--- config.mk ---
export PLATFORM = ihp-sg13g2
export DESIGN_NAME = prbs_lane_sync
export DESIGN_NICKNAME = d
export VERILOG_FILES = /design/src/rtl/prbs_pkg.sv /design/src/rtl/prbs_lane_sync.sv
export SDC_FILE = /design/constraint.sdc
export NUM_CORES = 1
export LEC_CHECK = 0
export BUFFER_PORTS_ARGS = -buffer_cell sg13g2_buf_2
export CAP_MARGIN = 25
export CORE_UTILIZATION = 30
export CTS_BUF_LIST = sg13g2_buf_8 sg13g2_buf_16
export CTS_CLUSTER_SIZE = 4
export DETAILED_ROUTE_END_ITERATION = 6
export GPL_ROUTABILITY_DRIVEN = 0
export PLACE_DENSITY = 0.57
export SLEW_MARGIN = 10
export SYNTH_ARGS = -nofsm -noshare
export SYNTH_HDL_FRONTEND = slang
export SYNTH_SLANG_ARGS = --single-unit
--- constraint.sdc ---
create_clock -name clk -period 1.1 [get_ports clk]
set_input_delay 0 -clock clk [delete_from_list [all_inputs] [get_ports clk]]
set_output_delay 0 -clock clk [all_outputs]
set_load 0.02 [all_outputs]
--- src/rtl/prbs_pkg.sv ---
// Shared constants for the two-lane PRBS7 checker: taps, default thresholds,
// accumulator widths and the lane state encoding.
package prbs_pkg;

    localparam int TAP_HI = 6;
    localparam int TAP_LO = 5;

    localparam int LOCK_RUN_DEF   = 64;
    localparam int ERR_THRESH_DEF = 8;
    localparam int WIN_LEN_DEF    = 256;

    localparam int RECV_CNT_W = 58;
    localparam int ERR_CNT_W  = 64;

    localparam logic [0:0] ST_HUNT = 1'b0;
    localparam logic [0:0] ST_LOCK = 1'b1;

    // x^7 + x^6 + 1: next bit is the XOR of the bits seen 7 and 6 cycles ago.
    function automatic logic prbs7_predict(input logic [6:0] s);
        return s[TAP_HI] ^ s[TAP_LO];
    endfunction

endpackage

--- src/rtl/prbs_lane_sync.sv ---
// One PRBS7 lane: hunts for a self-consistent run, then free-runs its own
// generator and flags every bit that disagrees with the incoming stream.
module prbs_lane_sync
    import prbs_pkg::*;
#(
    parameter int LOCK_RUN   = LOCK_RUN_DEF,
    parameter int ERR_THRESH = ERR_THRESH_DEF,
    parameter int WIN_LEN    = WIN_LEN_DEF
) (
    input  logic clk,
    input  logic rstx,
    input  logic din_q,
    output logic lock,
    output logic err
);
    localparam int RUN_W  = $clog2(LOCK_RUN + 1);
    localparam int WIN_W  = $clog2(WIN_LEN);
    localparam int WERR_W = $clog2(ERR_THRESH + 1);

    localparam logic [RUN_W-1:0]  RUN_LAST = RUN_W'(LOCK_RUN - 1);
    localparam logic [WERR_W-1:0] ERR_TGT  = WERR_W'(ERR_THRESH);

    logic [0:0]        state_q, state_d;
    logic [6:0]        s_q, s_d;
    logic [RUN_W-1:0]  run_q, run_d;
    logic [WIN_W-1:0]  win_cnt_q, win_cnt_d;
    logic [WERR_W-1:0] win_err_q, win_err_d;

    logic              pred;
    logic              mismatch;
    logic [WERR_W-1:0] win_err_inc;

    always_comb begin
        pred        = prbs7_predict(s_q);
        mismatch    = (pred != din_q);
        win_err_inc = win_err_q + WERR_W'(mismatch);
        state_d     = state_q;
        s_d         = s_q;
        run_d       = run_q;
        win_cnt_d   = win_cnt_q;
        win_err_d   = win_err_q;

        if (state_q == ST_HUNT) begin
            s_d = {s_q[5:0], din_q};
            // An all-zero history predicts 0 forever, so it is never a match.
            if (!mismatch && (s_q != 7'd0)) begin
                if (run_q == RUN_LAST) begin
                    state_d   = ST_LOCK;
                    run_d     = '0;
                    win_cnt_d = '0;
                    win_err_d = '0;
                end else begin
                    run_d = run_q + RUN_W'(1);
                end
            end else begin
                run_d = '0;
            end
        end else begin
            // Free-running so a single corrupted input bit costs exactly one error.
            s_d = {s_q[5:0], pred};
            if (win_err_inc >= ERR_TGT) begin
                state_d   = ST_HUNT;
                run_d     = '0;
                win_cnt_d = '0;
                win_err_d = '0;
            end else begin
                win_cnt_d = win_cnt_q + WIN_W'(1);
                win_err_d = (win_cnt_q == '1) ? '0 : win_err_inc;
            end
        end
    end

    always_ff @(posedge clk) begin
        if (!rstx) begin
            state_q   <= ST_HUNT;
            s_q       <= '0;
            run_q     <= '0;
            win_cnt_q <= '0;
            win_err_q <= '0;
        end else begin
            state_q   <= state_d;
            s_q       <= s_d;
            run_q     <= run_d;
            win_cnt_q <= win_cnt_d;
            win_err_q <= win_err_d;
        end
    end

    assign lock = (state_q == ST_LOCK);
    assign err  = lock & mismatch;

endmodule

==> results of run 1 <==
==> cells by family after synthesis <==
logic type | after synthesis
buffers and inverters | 17
AND/OR/NAND/NOR | 65
XOR/XNOR | 2
flip-flops | 26
AO/OA/AOI/OAI | 42
other | 1
==> flip-flops by register name (all words and copies together), names as in the netlist <==
name       cells
lock           1
win_cnt_q      8
s_q            7
win_err_q      3
run_q          7
==> worst max-delay path, delay by kind of cell (launching register included) <==
family          cells  cell delay, ns
compound gates      1            0.06
buf+inv             2            0.21
xor+xnor            2            0.24
flops               1            0.18
simple gates        2            0.29
==> power groups by stage <==
| stage | combinational, W | clock (W) | sequential, W |
|---|---|---|---|
| 5_1_grt | 0.0000799 | 0.000626 | 0.00129 |
| 2_1_floorplan | 0.0000376 | 0 | 0.00130 |
| 3_3_place_gp | 0.0000576 | 0 | 0.00130 |
| 4_1_cts | 0.0000614 | 0.000589 | 0.00129 |
| 3_5_place_dp | 0.0000575 | 0 | 0.00130 |
| 6_report | 0.0000710 | 0.000566 | 0.00129 |
==> final cells by class <==
cell class	count	area, µm²
clock buffer	5	118
clock inverter	2	10.9
fill	501	4790
inverter	12	65.3
multi-input combinational	109	1090
sequential	26	1280
tie	26	189
timing repair buffer	32	267
==> final timing paths <==
check	endpoint	slack (ns)	cells past startpoint
worst max-delay path	win_cnt_q[3]	-0.004	7
worst min-delay path	s_q[6]	0.08	2
worst max register to register	win_cnt_q[3]	-0.004	7
worst min register to register	s_q[4]	0.29	1
==> placed cells by master (no fill, tap or decap), types with 2 or more instances in the layout <==
cell / netlist / routed
o21ai_1: 20 / 20
buf_1: 3 / 21
inv_1: 12 / 14
nor3_2: 1 / 2
a21o_1: 4 / 4
nand4_1: 7 / 7
and3_1: 4 / 4
buf_8: 0 / 6
a21oi_2: 2 / 6
and2_1: 17 / 17
buf_2: 1 / 10
nor2_1: 12 / 12
nand2_1: 9 / 8
or4_1: 2 / 2
xnor2_1: 2 / 2
dfrbpq_2: 0 / 2
dfrbpq_1: 26 / 24
nand3_1: 6 / 6
a21oi_1: 14 / 10
tiehi: 1 / 26
==> layer usage <==
layer / share of wire, % / wire length (µm)
Metal4: 1.2 / 48
Metal2: 55 / 2110
Metal5: 0 / 0
Metal3: 44 / 1680
==> stage by stage <==
stage          setup WS [ns]  setup TNS, ns
2_1_floorplan         0.0636              0
3_3_place_gp          -0.102         -0.776
3_5_place_dp          -0.179          -1.21
4_1_cts              -0.0134        -0.0157
5_1_grt              -0.0654         -0.712
6_report            -0.00441       -0.00873
==> repair_timing <==
item | 4_1_cts | 5_1_grt
pin swaps | 1 | 9
endpoints found under the hold margin | 0 | 0
setup endpoints to repair | 16 | 20
gates resized for setup | 5 | 9
setup buffers | 2 | 5
==> metrics.md, run 1 <==
| Metric | Value |
|---|---|
| Vias in the first global route | between 1,000 and 1,500 |
| Core area | around 7800 µm² |
| N_diodes | 0 |
| GRT Total Usage | 3.64% |
| Sw frac | around 14% |
| Final Setup Violations | 5 |
| IO buf count | 4 |
| Simple-Gate Fraction of Synth Area | between 20% and 30% |
| DRC viols | 0 |
| IO Pins | 5 |
| DR WL/cell | between 15 and 20 µm |
| Latest clock arrival within the worst-skew pair | 0.14 ns |
| Hold Path Class | in -> reg |
| Worst path arrival time | 1.13 ns |
| CTS Buf Count | 5 |
| Design Area, Final | about 3000 µm² |
| Reg power frac | between 60% and 70% |
| Status | finished, violations left |
| Largest net degree at the start of global routing | 9 |
| Post-synth top cells | dfrbpq_1, o21ai_1, and2_1 |
| First-pass GRT wire length | 6410 µm |
| Worst Path Required | 1.13 ns |
| Syn Inst Count | around 150 |
| Fin worst setup slack | -0.00441 ns |
| Area growth syn-to-layout | 23.2% |
| Routing usage on Metal4 | 0% |
| CP endpoint kind | register |
| Synth area leaders | dfrbpq_1, o21ai_1, and2_1 |
| Die Y | 125 µm |
| Final min period | between 1 and 1.5 ns |
| Grt Metal2 use | approximately 9% |
| Unrepaired setup endpoints after global routing | yes |
| Hold Buf Count CTS | 0 |
| Compound-gate portion of the synthesized area | 16.9% |
| Crit-path max FO | 5 |
| CP max-delay cell | or4_1 |
| Die area | approximately 16,000 µm² |
| Count leader, synth | dfrbpq_1 |
| Distinct cells, synth | 28 |
| Final Non-Filler Cells | about 210 |
| CP startpoint | s_q[5] |
| Max Cap Viol | 0 |
| Util after Layout | approximately 39% |
| Top_reg_cell synth | dfrbpq_1 |
| Yosys reg bits | 26 |
| Xor/xnor share of the synthesized area | around 1.2% |
| Slew Limit Headroom | 91.9% |
| Largest family of logic cells by synthesized area | simple AND/OR/NAND/NOR gates |
| DR pass1 iterations | 4 |
| Die Width | 125 µm |
| Worst R2R Start | s_q[5] |
| H-Tree Depth | 2 |
| Post-Route WL | 3840 µm |
| Root buffer cell | buf_8 |
| Portion of netlist area occupied by mux cells | 0% |
| CTS tree | built |
| Tightest Pin Transition | roughly 0.20 ns |
| Clock slew at reported path FFs | roughly 0.03 ns |
| WHS | roughly 0.077 ns |
| Worst-case clock buffer depth | 2 |
| Tap Cells | 0 |
| Synth top area share | between 50 and 60% |
| Proportion of layout cells with a drive suffix above 1 | between 10% and 20% |
| Area leader, netlist | dfrbpq_1 |
| Pleak | 310 nW |
| Gr busiest metal | Metal2 |
| Routed vias/inst | 5.42 |
| Antenna violations before repair | 0 |
| Combinational power share | under 10% |
| CTS sink cnt | 26 |
| Starting Density | between 30% and 40% |
| CP peak stage delay | about 0.21 ns |
| DR iter-0 viols | 35 |
| Placed cell area | ~2800 µm² |
| Hold Fails Final Rpt | 0 |
| Period utilisation layout | 100% |
| Nets | between 200 and 250 |
| Power density over the cells | around 640 nW/µm² |
| # rows | 23 |
| DR vias | 1,150 |
| HPWL after DPL | 2780 µm |
| CP dominant cell by count | xnor2_1 |
| Max-fanout violation count | 0 |
| Cells along the critical path | xnor2_1 -> xnor2_1 -> buf_1 -> or4_1 -> nand3_1 -> buf_2 -> o21ai_1 |
| Max Transition Viols Final | 0 |
| Startpoint Class | register |
| Sequential-to-total area share from yosys stat | between 50% and 60% |
| Grt total ovfl | 0 |
| Ys Warns | 1 |
| Total power | slightly below 0.002 W |
| GRT Metal3 Usage | 5.81% |
| Failing checks | setup timing |
| Placed cells | roughly 200 |
| Kind of critical path | reg -> reg |
| Mapped Area | approximately 2400 µm² |
| Number of routed nets with antenna violations | 0 |
| Clock power share | a little under 30% |
| Fin Clk Skew | 0.00117 ns |
| Maximum VDD drop | between 3 and 4 mV |
| Hold Crit Start | rstx |
| Switching power | around 0.00027 W |
| Highest clock rate | approximately 900 MHz |
| Mean Syn Cell Area | ~16 µm² |
| Int Pwr | 0.00166 W |
Power figures use the tool's default switching activity.
==> run 2, diff against run 1 <==
--- a/constraint.sdc
+++ b/constraint.sdc
@@ -3,2 +3,2 @@
 set_output_delay 0 -clock clk [all_outputs]
-set_load 0.02 [all_outputs]
+set_load 0.1 [all_outputs]
==> metrics.md, run 2 (synthesized netlist as in run 1, its figures left out) <==
| Metric | Value |
|---|---|
| Status | finished, violations left |
| Failing checks | setup timing |
| Slew Limit Headroom | 91.5% (-0.45 points) |
| Final Setup Violations | 1 (-4) |
| Hold Path Cell Cnt | 2 (unchanged) |
| Hold Path Sink | lock |
| Cells along the critical path | xnor2_1 -> xnor2_1 -> buf_2 -> nor3_2 -> buf_2 -> nand3b_1 -> a21oi_1 |
| Max-fanout violation count | 0 (unchanged) |
| Routing usage on Metal4 | 0% (unchanged) |
| Starting Density | 31.4% (unchanged) |
| CTS Buf Count | 5 (unchanged) |
| R2R setup slack | -0.01 ns (about the same) |
| Routed vias/inst | 5.48 (+1.0%) |
| Path depth of the worst reg2reg path | 7 (unchanged) |
| Worst-case clock buffer depth | 2 (unchanged) |
| Kind of critical path | reg -> reg |
| IO Pins | 5 (unchanged) |
| H-Tree Depth | 2 (unchanged) |
| Unrepaired setup endpoints after global routing | yes |
| Pleak | 306 nW (-1.3%) |
| IO buf count | 4 (unchanged) |
| Hold Path Class | in -> reg |
| Max Cap Viol | 0 (unchanged) |
| Max reg flops | 8 (unchanged) |
| Grt total ovfl | 0 (unchanged) |
| HPWL after DPL | 2710 µm (-2.6%) |
| Number of routed nets with antenna violations | 0 (unchanged) |
| Worst path arrival time | 1.13 ns (about the same) |
| Worst R2R Start | s_q[6] |
| CP max-delay cell | dfrbpq_2 |
| DR vias | 1,178 (+2.4%) |
| Latest clock arrival within the worst-skew pair | 0.14 ns (about the same) |
| Antenna violations before repair | 0 (unchanged) |
| # rows | 23 (unchanged) |
| Die Width | 125 µm (unchanged) |
| Root buffer cell | buf_8 |
| Gr busiest metal | Metal2 |
| Maximum VDD drop | 4.77 mV (+38%) |
| N_diodes | 0 (unchanged) |
| Highest clock rate | 900 MHz (-0.55%) |
| CTS tree | built |
| Tap Cells | 0 (unchanged) |
| Commonest non-fill, non-tap cell in the layout | tiehi |
| Crit-path leading delay family | XOR/XNOR gates |
| Fin worst setup slack | -0.0105 ns (-0.00610 ns) |
| Design Area, Final | 3100 µm² (+2.9%) |
| CP peak stage delay | 0.18 ns (-0.03 ns) |
| WHS | 0.0923 ns (+0.0155 ns) |
| Largest net degree at the start of global routing | 9 (unchanged) |
| Reg2reg end | run_q[1] |
| Combinational power share | 3.5% (-0.2 points) |
| Hold Crit Start | rstx |
| Reg power frac | 66.7% (-0.3 points) |
| GRT Total Usage | 3.63% (-0.013 points) |
| Startpoint Class | register |
| Switching power | 0.000277 W (+2.5%) |
| DR WL/cell | 17.6 µm (-2.6%) |
| Nets | 217 (+0.93%) |
| DR iter-0 viols | 36 (+2.9%) |
| Post-Route WL | 3790 µm (-1.2%) |
| CTS sink cnt | 26 (unchanged) |
| Sw frac | 14.3% (+0.30 points) |
| Placed cell area | 2810 µm² (+1.2%) |
| Worst path bufs/invs | 2 (unchanged) |
| Die Y | 125 µm (unchanged) |
| Commonest cells after routing, fill and taps aside | tiehi, dfrbpq_1, o21ai_1, buf_1, and2_1 |
| Final Non-Filler Cells | 215 (+1.4%) |
| Vias in the first global route | 1,181 (+2.1%) |
| DRC viols | 0 (unchanged) |
| Grt Metal2 use | 9.19% (unchanged) |
| Power density over the cells | 623 nW/µm² (-2.4%) |
| Clock power share | 29.8% (+0.5 points) |
| Final min period | 1.11 ns (+0.00610 ns) |
| Tightest Pin Transition | 0.214 ns (+0.0112 ns) |
| Total power | 0.00194 W (+0.39%) |
| Worst Path Required | 1.12 ns (about the same) |
| Placed cells | 197 (-0.51%) |
| Most flop-heavy register | win_cnt_q |
| Biggest regs | win_cnt_q: 8 flops, run_q: 7 flops, s_q: 7 flops |
| Period utilisation layout | 101% (+0.55 points) |
| CP endpoint kind | register |
| Hold Fails Final Rpt | 0 (unchanged) |
| Core area | 7800 µm² (unchanged) |
| Max Transition Viols Final | 0 (unchanged) |
| Clock slew at reported path FFs | 0.03 ns (about the same) |
| Placement Setup Slack | -0.127 ns (+0.0522 ns) |
| GRT Metal3 Usage | 5.76% (-0.045 points) |
| Int Pwr | 0.00166 W (about the same) |
| Proportion of layout cells with a drive suffix above 1 | 15.3% (+2.1 points) |
| Fin Clk Skew | 0.00263 ns (+0.00146 ns) |
| Area growth syn-to-layout | 26.7% |
| DR pass1 iterations | 3 (-1) |
| First-pass GRT wire length | 6440 µm (+0.56%) |
| Die area | 15,700 µm² (unchanged) |
| Crit-path max FO | 5 (unchanged) |
==> run 2: worst reg2reg max path, stage delays in order, from the launching register on <==
cell and delay, ns:
dfrbpq_2 0.18, xnor2_1 0.12, xnor2_1 0.15, buf_2 0.12, nor3_2 0.12, buf_2 0.13
nand3b_1 0.09, a21oi_1 0.08
==> run 2: final cells by class <==
cell class,count,area [µm²]
fill,498,4700
sequential,26,1280
tie,26,189
clock inverter,3,16.3
clock buffer,5,118
inverter,12,65.3
timing repair buffer,34,343
multi-input combinational,109,1100
==> run 2: what timing repair did <==
item / in CTS / in global routing
pin swaps: 4 / 8
setup buffers: 5 / 7
gates resized for setup: 4 / 9
hold buffers: 0 / 0
endpoints found under the setup margin: 15 / 20
==> run 2: worst max-delay path by stage <==
stage	slack [ns]	start	endpoint	depth (start not counted)
floorplan	-0.03	s_q[5]	win_err_q[0]	6
global placement	-0.09	s_q[0]	win_cnt_q[0]	5
detailed placement	-0.13	s_q[6]	win_cnt_q[3]	5
CTS	-0.009	s_q[6]	run_q[1]	7
global route	-0.15	s_q[6]	run_q[1]	7
finish	-0.01	s_q[6]	run_q[1]	7
==> run 2: metal layers <==
layer   part of all wire, %  vias to the layer above  wire [µm]
Metal5                    0                        -          0
Metal2                   53                      514       2020
Metal4                  1.8                        0         68
Metal1                    -                      648          -
Metal3                   45                       16       1710
==> run 2: stage by stage <==
| step | setup TNS [ns] | utilization [%] |
|---|---|---|
| 2_1_floorplan | -0.0296 | - |
| 3_3_place_gp | -0.619 | 36.0 |
| 3_5_place_dp | -0.958 | 36.0 |
| 4_1_cts | -0.0240 | 38.7 |
| 5_1_grt | -1.41 | 39.8 |
| 6_report | -0.0105 | 39.8 |
==> run 2: power by group through the flow <==
| stage | combinational (W) | clock [W] | sequential (W) |
|---|---|---|---|
| 2_1_floorplan | 0.0000376 | 0 | 0.00130 |
| 3_3_place_gp | 0.0000592 | 0 | 0.00130 |
| 3_5_place_dp | 0.0000586 | 0 | 0.00130 |
| 4_1_cts | 0.0000650 | 0.000599 | 0.00129 |
| 5_1_grt | 0.0000776 | 0.000637 | 0.00129 |
| 6_report | 0.0000681 | 0.000576 | 0.00129 |
==> run 3, diff against run 2 <==
Settings changed: TNS_END_PERCENT set to 1.
==> metrics.md, run 3 (synthesized netlist as in run 1, its figures left out) <==
| Metric | Value |
|---|---|
| Status | finished, violations left |
| Failing checks | setup timing |
| Vias in the first global route | 1,169 (-1.0%) |
| Worst R2R Start | s_q[6] |
| Commonest cells after routing, fill and taps aside | tiehi, dfrbpq_1, o21ai_1 |
| N_diodes | 0 (unchanged) |
| Hold Fails Final Rpt | 0 (unchanged) |
| Die area | 15,700 µm² (unchanged) |
| Max Cap Viol | 0 (unchanged) |
| CTS sink cnt | 26 (unchanged) |
| DR iter-0 viols | 59 (+64%) |
| Nets | 211 (-2.8%) |
| Worst path arrival time | 1.11 ns (-0.02 ns) |
| Core area | 7800 µm² (unchanged) |
| Worst Path Required | 1.10 ns (-0.02 ns) |
| Hold Path Sink | win_err_q[0] |
| Hold Path Cell Cnt | 3 (+1) |
| CP peak stage delay | 0.19 ns (about the same) |
| Largest net degree at the start of global routing | 9 (unchanged) |
| Storage element area | 1280 µm² (unchanged) |
| Most flop-heavy register | win_cnt_q |
| Hold Crit Start | rstx |
| Highest clock rate | 903 MHz (+0.32%) |
| Crit-path leading delay family | XOR/XNOR gates |
| Fillers | 502 (+0.80%) |
| R2R setup slack | -0.007 ns (about the same) |
| DR WL/cell | 17.6 µm (about the same) |
| DR vias | 1,166 (-1.0%) |
| Kind of critical path | reg -> reg |
| Hold Buf Count CTS | 0 (unchanged) |
| # rows | 23 (unchanged) |
| Antenna violations before repair | 0 (unchanged) |
| Max-fanout violation count | 0 (unchanged) |
| Max Transition Viols Final | 0 (unchanged) |
| Path depth of the worst reg2reg path | 6 (-1) |
| Proportion of layout cells with a drive suffix above 1 | 12.0% (-3.4 points) |
| Max reg flops | 8 (unchanged) |
| Pleak | 311 nW (+1.5%) |
| Startpoint Class | register |
| Die Width | 125 µm (unchanged) |
| Reg2reg end | win_err_q[2] |
| Latest clock arrival within the worst-skew pair | 0.14 ns (about the same) |
| DRC viols | 0 (unchanged) |
| Crit-path max FO | 4 (-1) |
| Final Setup Violations | 2 (+1) |
| Final Non-Filler Cells | 209 (-2.8%) |
| Biggest regs | win_cnt_q: 8 flops, run_q: 7 flops, s_q: 7 flops |
| Placed cells | 197 (unchanged) |
| Post-Route WL | 3690 µm (-2.8%) |
| Routed vias/inst | 5.58 (+1.8%) |
| Worst-case clock buffer depth | 2 (unchanged) |
| Power density over the cells | 642 nW/µm² (+3.0%) |
| H-Tree Depth | 2 (unchanged) |
| Fin worst setup slack | -0.00701 ns (+0.00349 ns) |
| Starting Density | 31.4% (unchanged) |
| Slew Limit Headroom | 91.5% (about the same) |
| Tap Cells | 0 (unchanged) |
| Setup TNS | -0.0134 ns (-0.00293 ns) |
| CTS tree | built |
| CP max-delay cell | dfrbpq_2 |
| Die Y | 125 µm (unchanged) |
| CTS Buf Count | 5 (unchanged) |
| IO Pins | 5 (unchanged) |
| Maximum VDD drop | 7.52 mV (+58%) |
| Multi-input gate area | 1060 µm² (-3.0%) |
| IO buf count | 4 (unchanged) |
| Unrepaired setup endpoints after global routing | yes |
| DR pass1 iterations | 4 (+1) |
| HPWL after DPL | 2710 µm (unchanged) |
| CP endpoint kind | register |
| Clock slew at reported path FFs | 0.03 ns (about the same) |
| Area growth syn-to-layout | 22.9% |
| Commonest non-fill, non-tap cell in the layout | tiehi |
| Cells along the critical path | xnor2_1 -> xnor2_1 -> buf_2 -> buf_2 -> nand4_1 -> a221oi_1 |
| Worst path bufs/invs | 2 (unchanged) |
| Tightest Pin Transition | 0.213 ns (-0.000194 ns) |
| Hold Path Class | in -> reg |
| First-pass GRT wire length | 6440 µm (unchanged) |
| Number of routed nets with antenna violations | 0 (unchanged) |
| Fin Clk Skew | 0.00318 ns (+0.000548 ns) |
| Final min period | 1.11 ns (-0.00349 ns) |
| Grt total ovfl | 0 (unchanged) |
| Root buffer cell | buf_8 |
| GRT Total Usage | 3.63% (unchanged) |
| Period utilisation layout | 101% (-0.32 points) |
[run 3: cell types whose count changed in the layout (fill, tap and decap cells not counted)]
cell / before / now
a21oi_1: 8 / 14
buf_2: 10 / 9
buf_1: 20 / 16
buf_8: 7 / 6
a21oi_2: 8 / 2
[run 3: metrics by stage]
step	area [µm²]	hold slack [ns]	util (%)	setup WS (ns)	power (W)
final	3010	0.0812	38.6	-0.00701	0.00193
after global routing	3010	0.0992	38.6	-0.134	0.00200
after CTS	2960	0.0839	38.0	-0.0413	0.00195
after detailed placement	2810	0.242	36.0	-0.127	0.00136
after global placement	2810	0.241	36.0	-0.0862	0.00136
after floorplan	2630	0.121	-	-0.0296	0.00134
[run 3: final cells by class]
| class | count | share of cell area [%] |
|---|---|---|
| Sequential cell | 26 | 42.4 |
| Multi-Input combinational cell | 109 | 35.3 |
| Timing Repair Buffer | 28 | 9.34 |
| Tie cell | 26 | 6.27 |
| Clock buffer | 5 | 3.92 |
| Inverter | 12 | 2.17 |
| Clock inverter | 3 | 0.542 |
[run 3: repair_timing]
action	CTS	global route
endpoints found under the setup margin	15	20
pin swaps	4	5
setup buffers	1	3
gates resized for setup	2	6
[run 3: how the worst max path moves through the flow]
| stage | startpoint | to | cells after the start |
|---|---|---|---|
| after floorplan | s_q[5] | win_err_q[0] | 6 |
| after global placement | s_q[0] | win_cnt_q[0] | 5 |
| after detailed placement | s_q[6] | win_cnt_q[3] | 5 |
| after CTS | s_q[5] | win_err_q[2] | 6 |
| after global routing | s_q[6] | run_q[1] | 7 |
| final | s_q[6] | win_err_q[2] | 6 |
[run 3: layer usage]
metal | wire length [µm] | GRT usage (%) | vias up
Metal5 | 0 | 0 | -
Metal4 | 71 | 0 | 0
Metal3 | 1670 | 5.78 | 19
Metal2 | 1950 | 9.16 | 510
Metal1 | - | - | 637
[run 3: worst reg2reg max path, stage delays in order, from the launching register on]
cell,delay (ns)
dfrbpq_2,0.19
xnor2_1,0.12
xnor2_1,0.16
buf_2,0.14
buf_2,0.10
nand4_1,0.11
a221oi_1,0.15
[run 3: power by group]
| group | switching, W | internal (W) |
|---|---|---|
| Combinational | 0.0000405 | 0.0000242 |
| Clock | 0.000233 | 0.000344 |
| Sequential | 0.00000218 | 0.00129 |
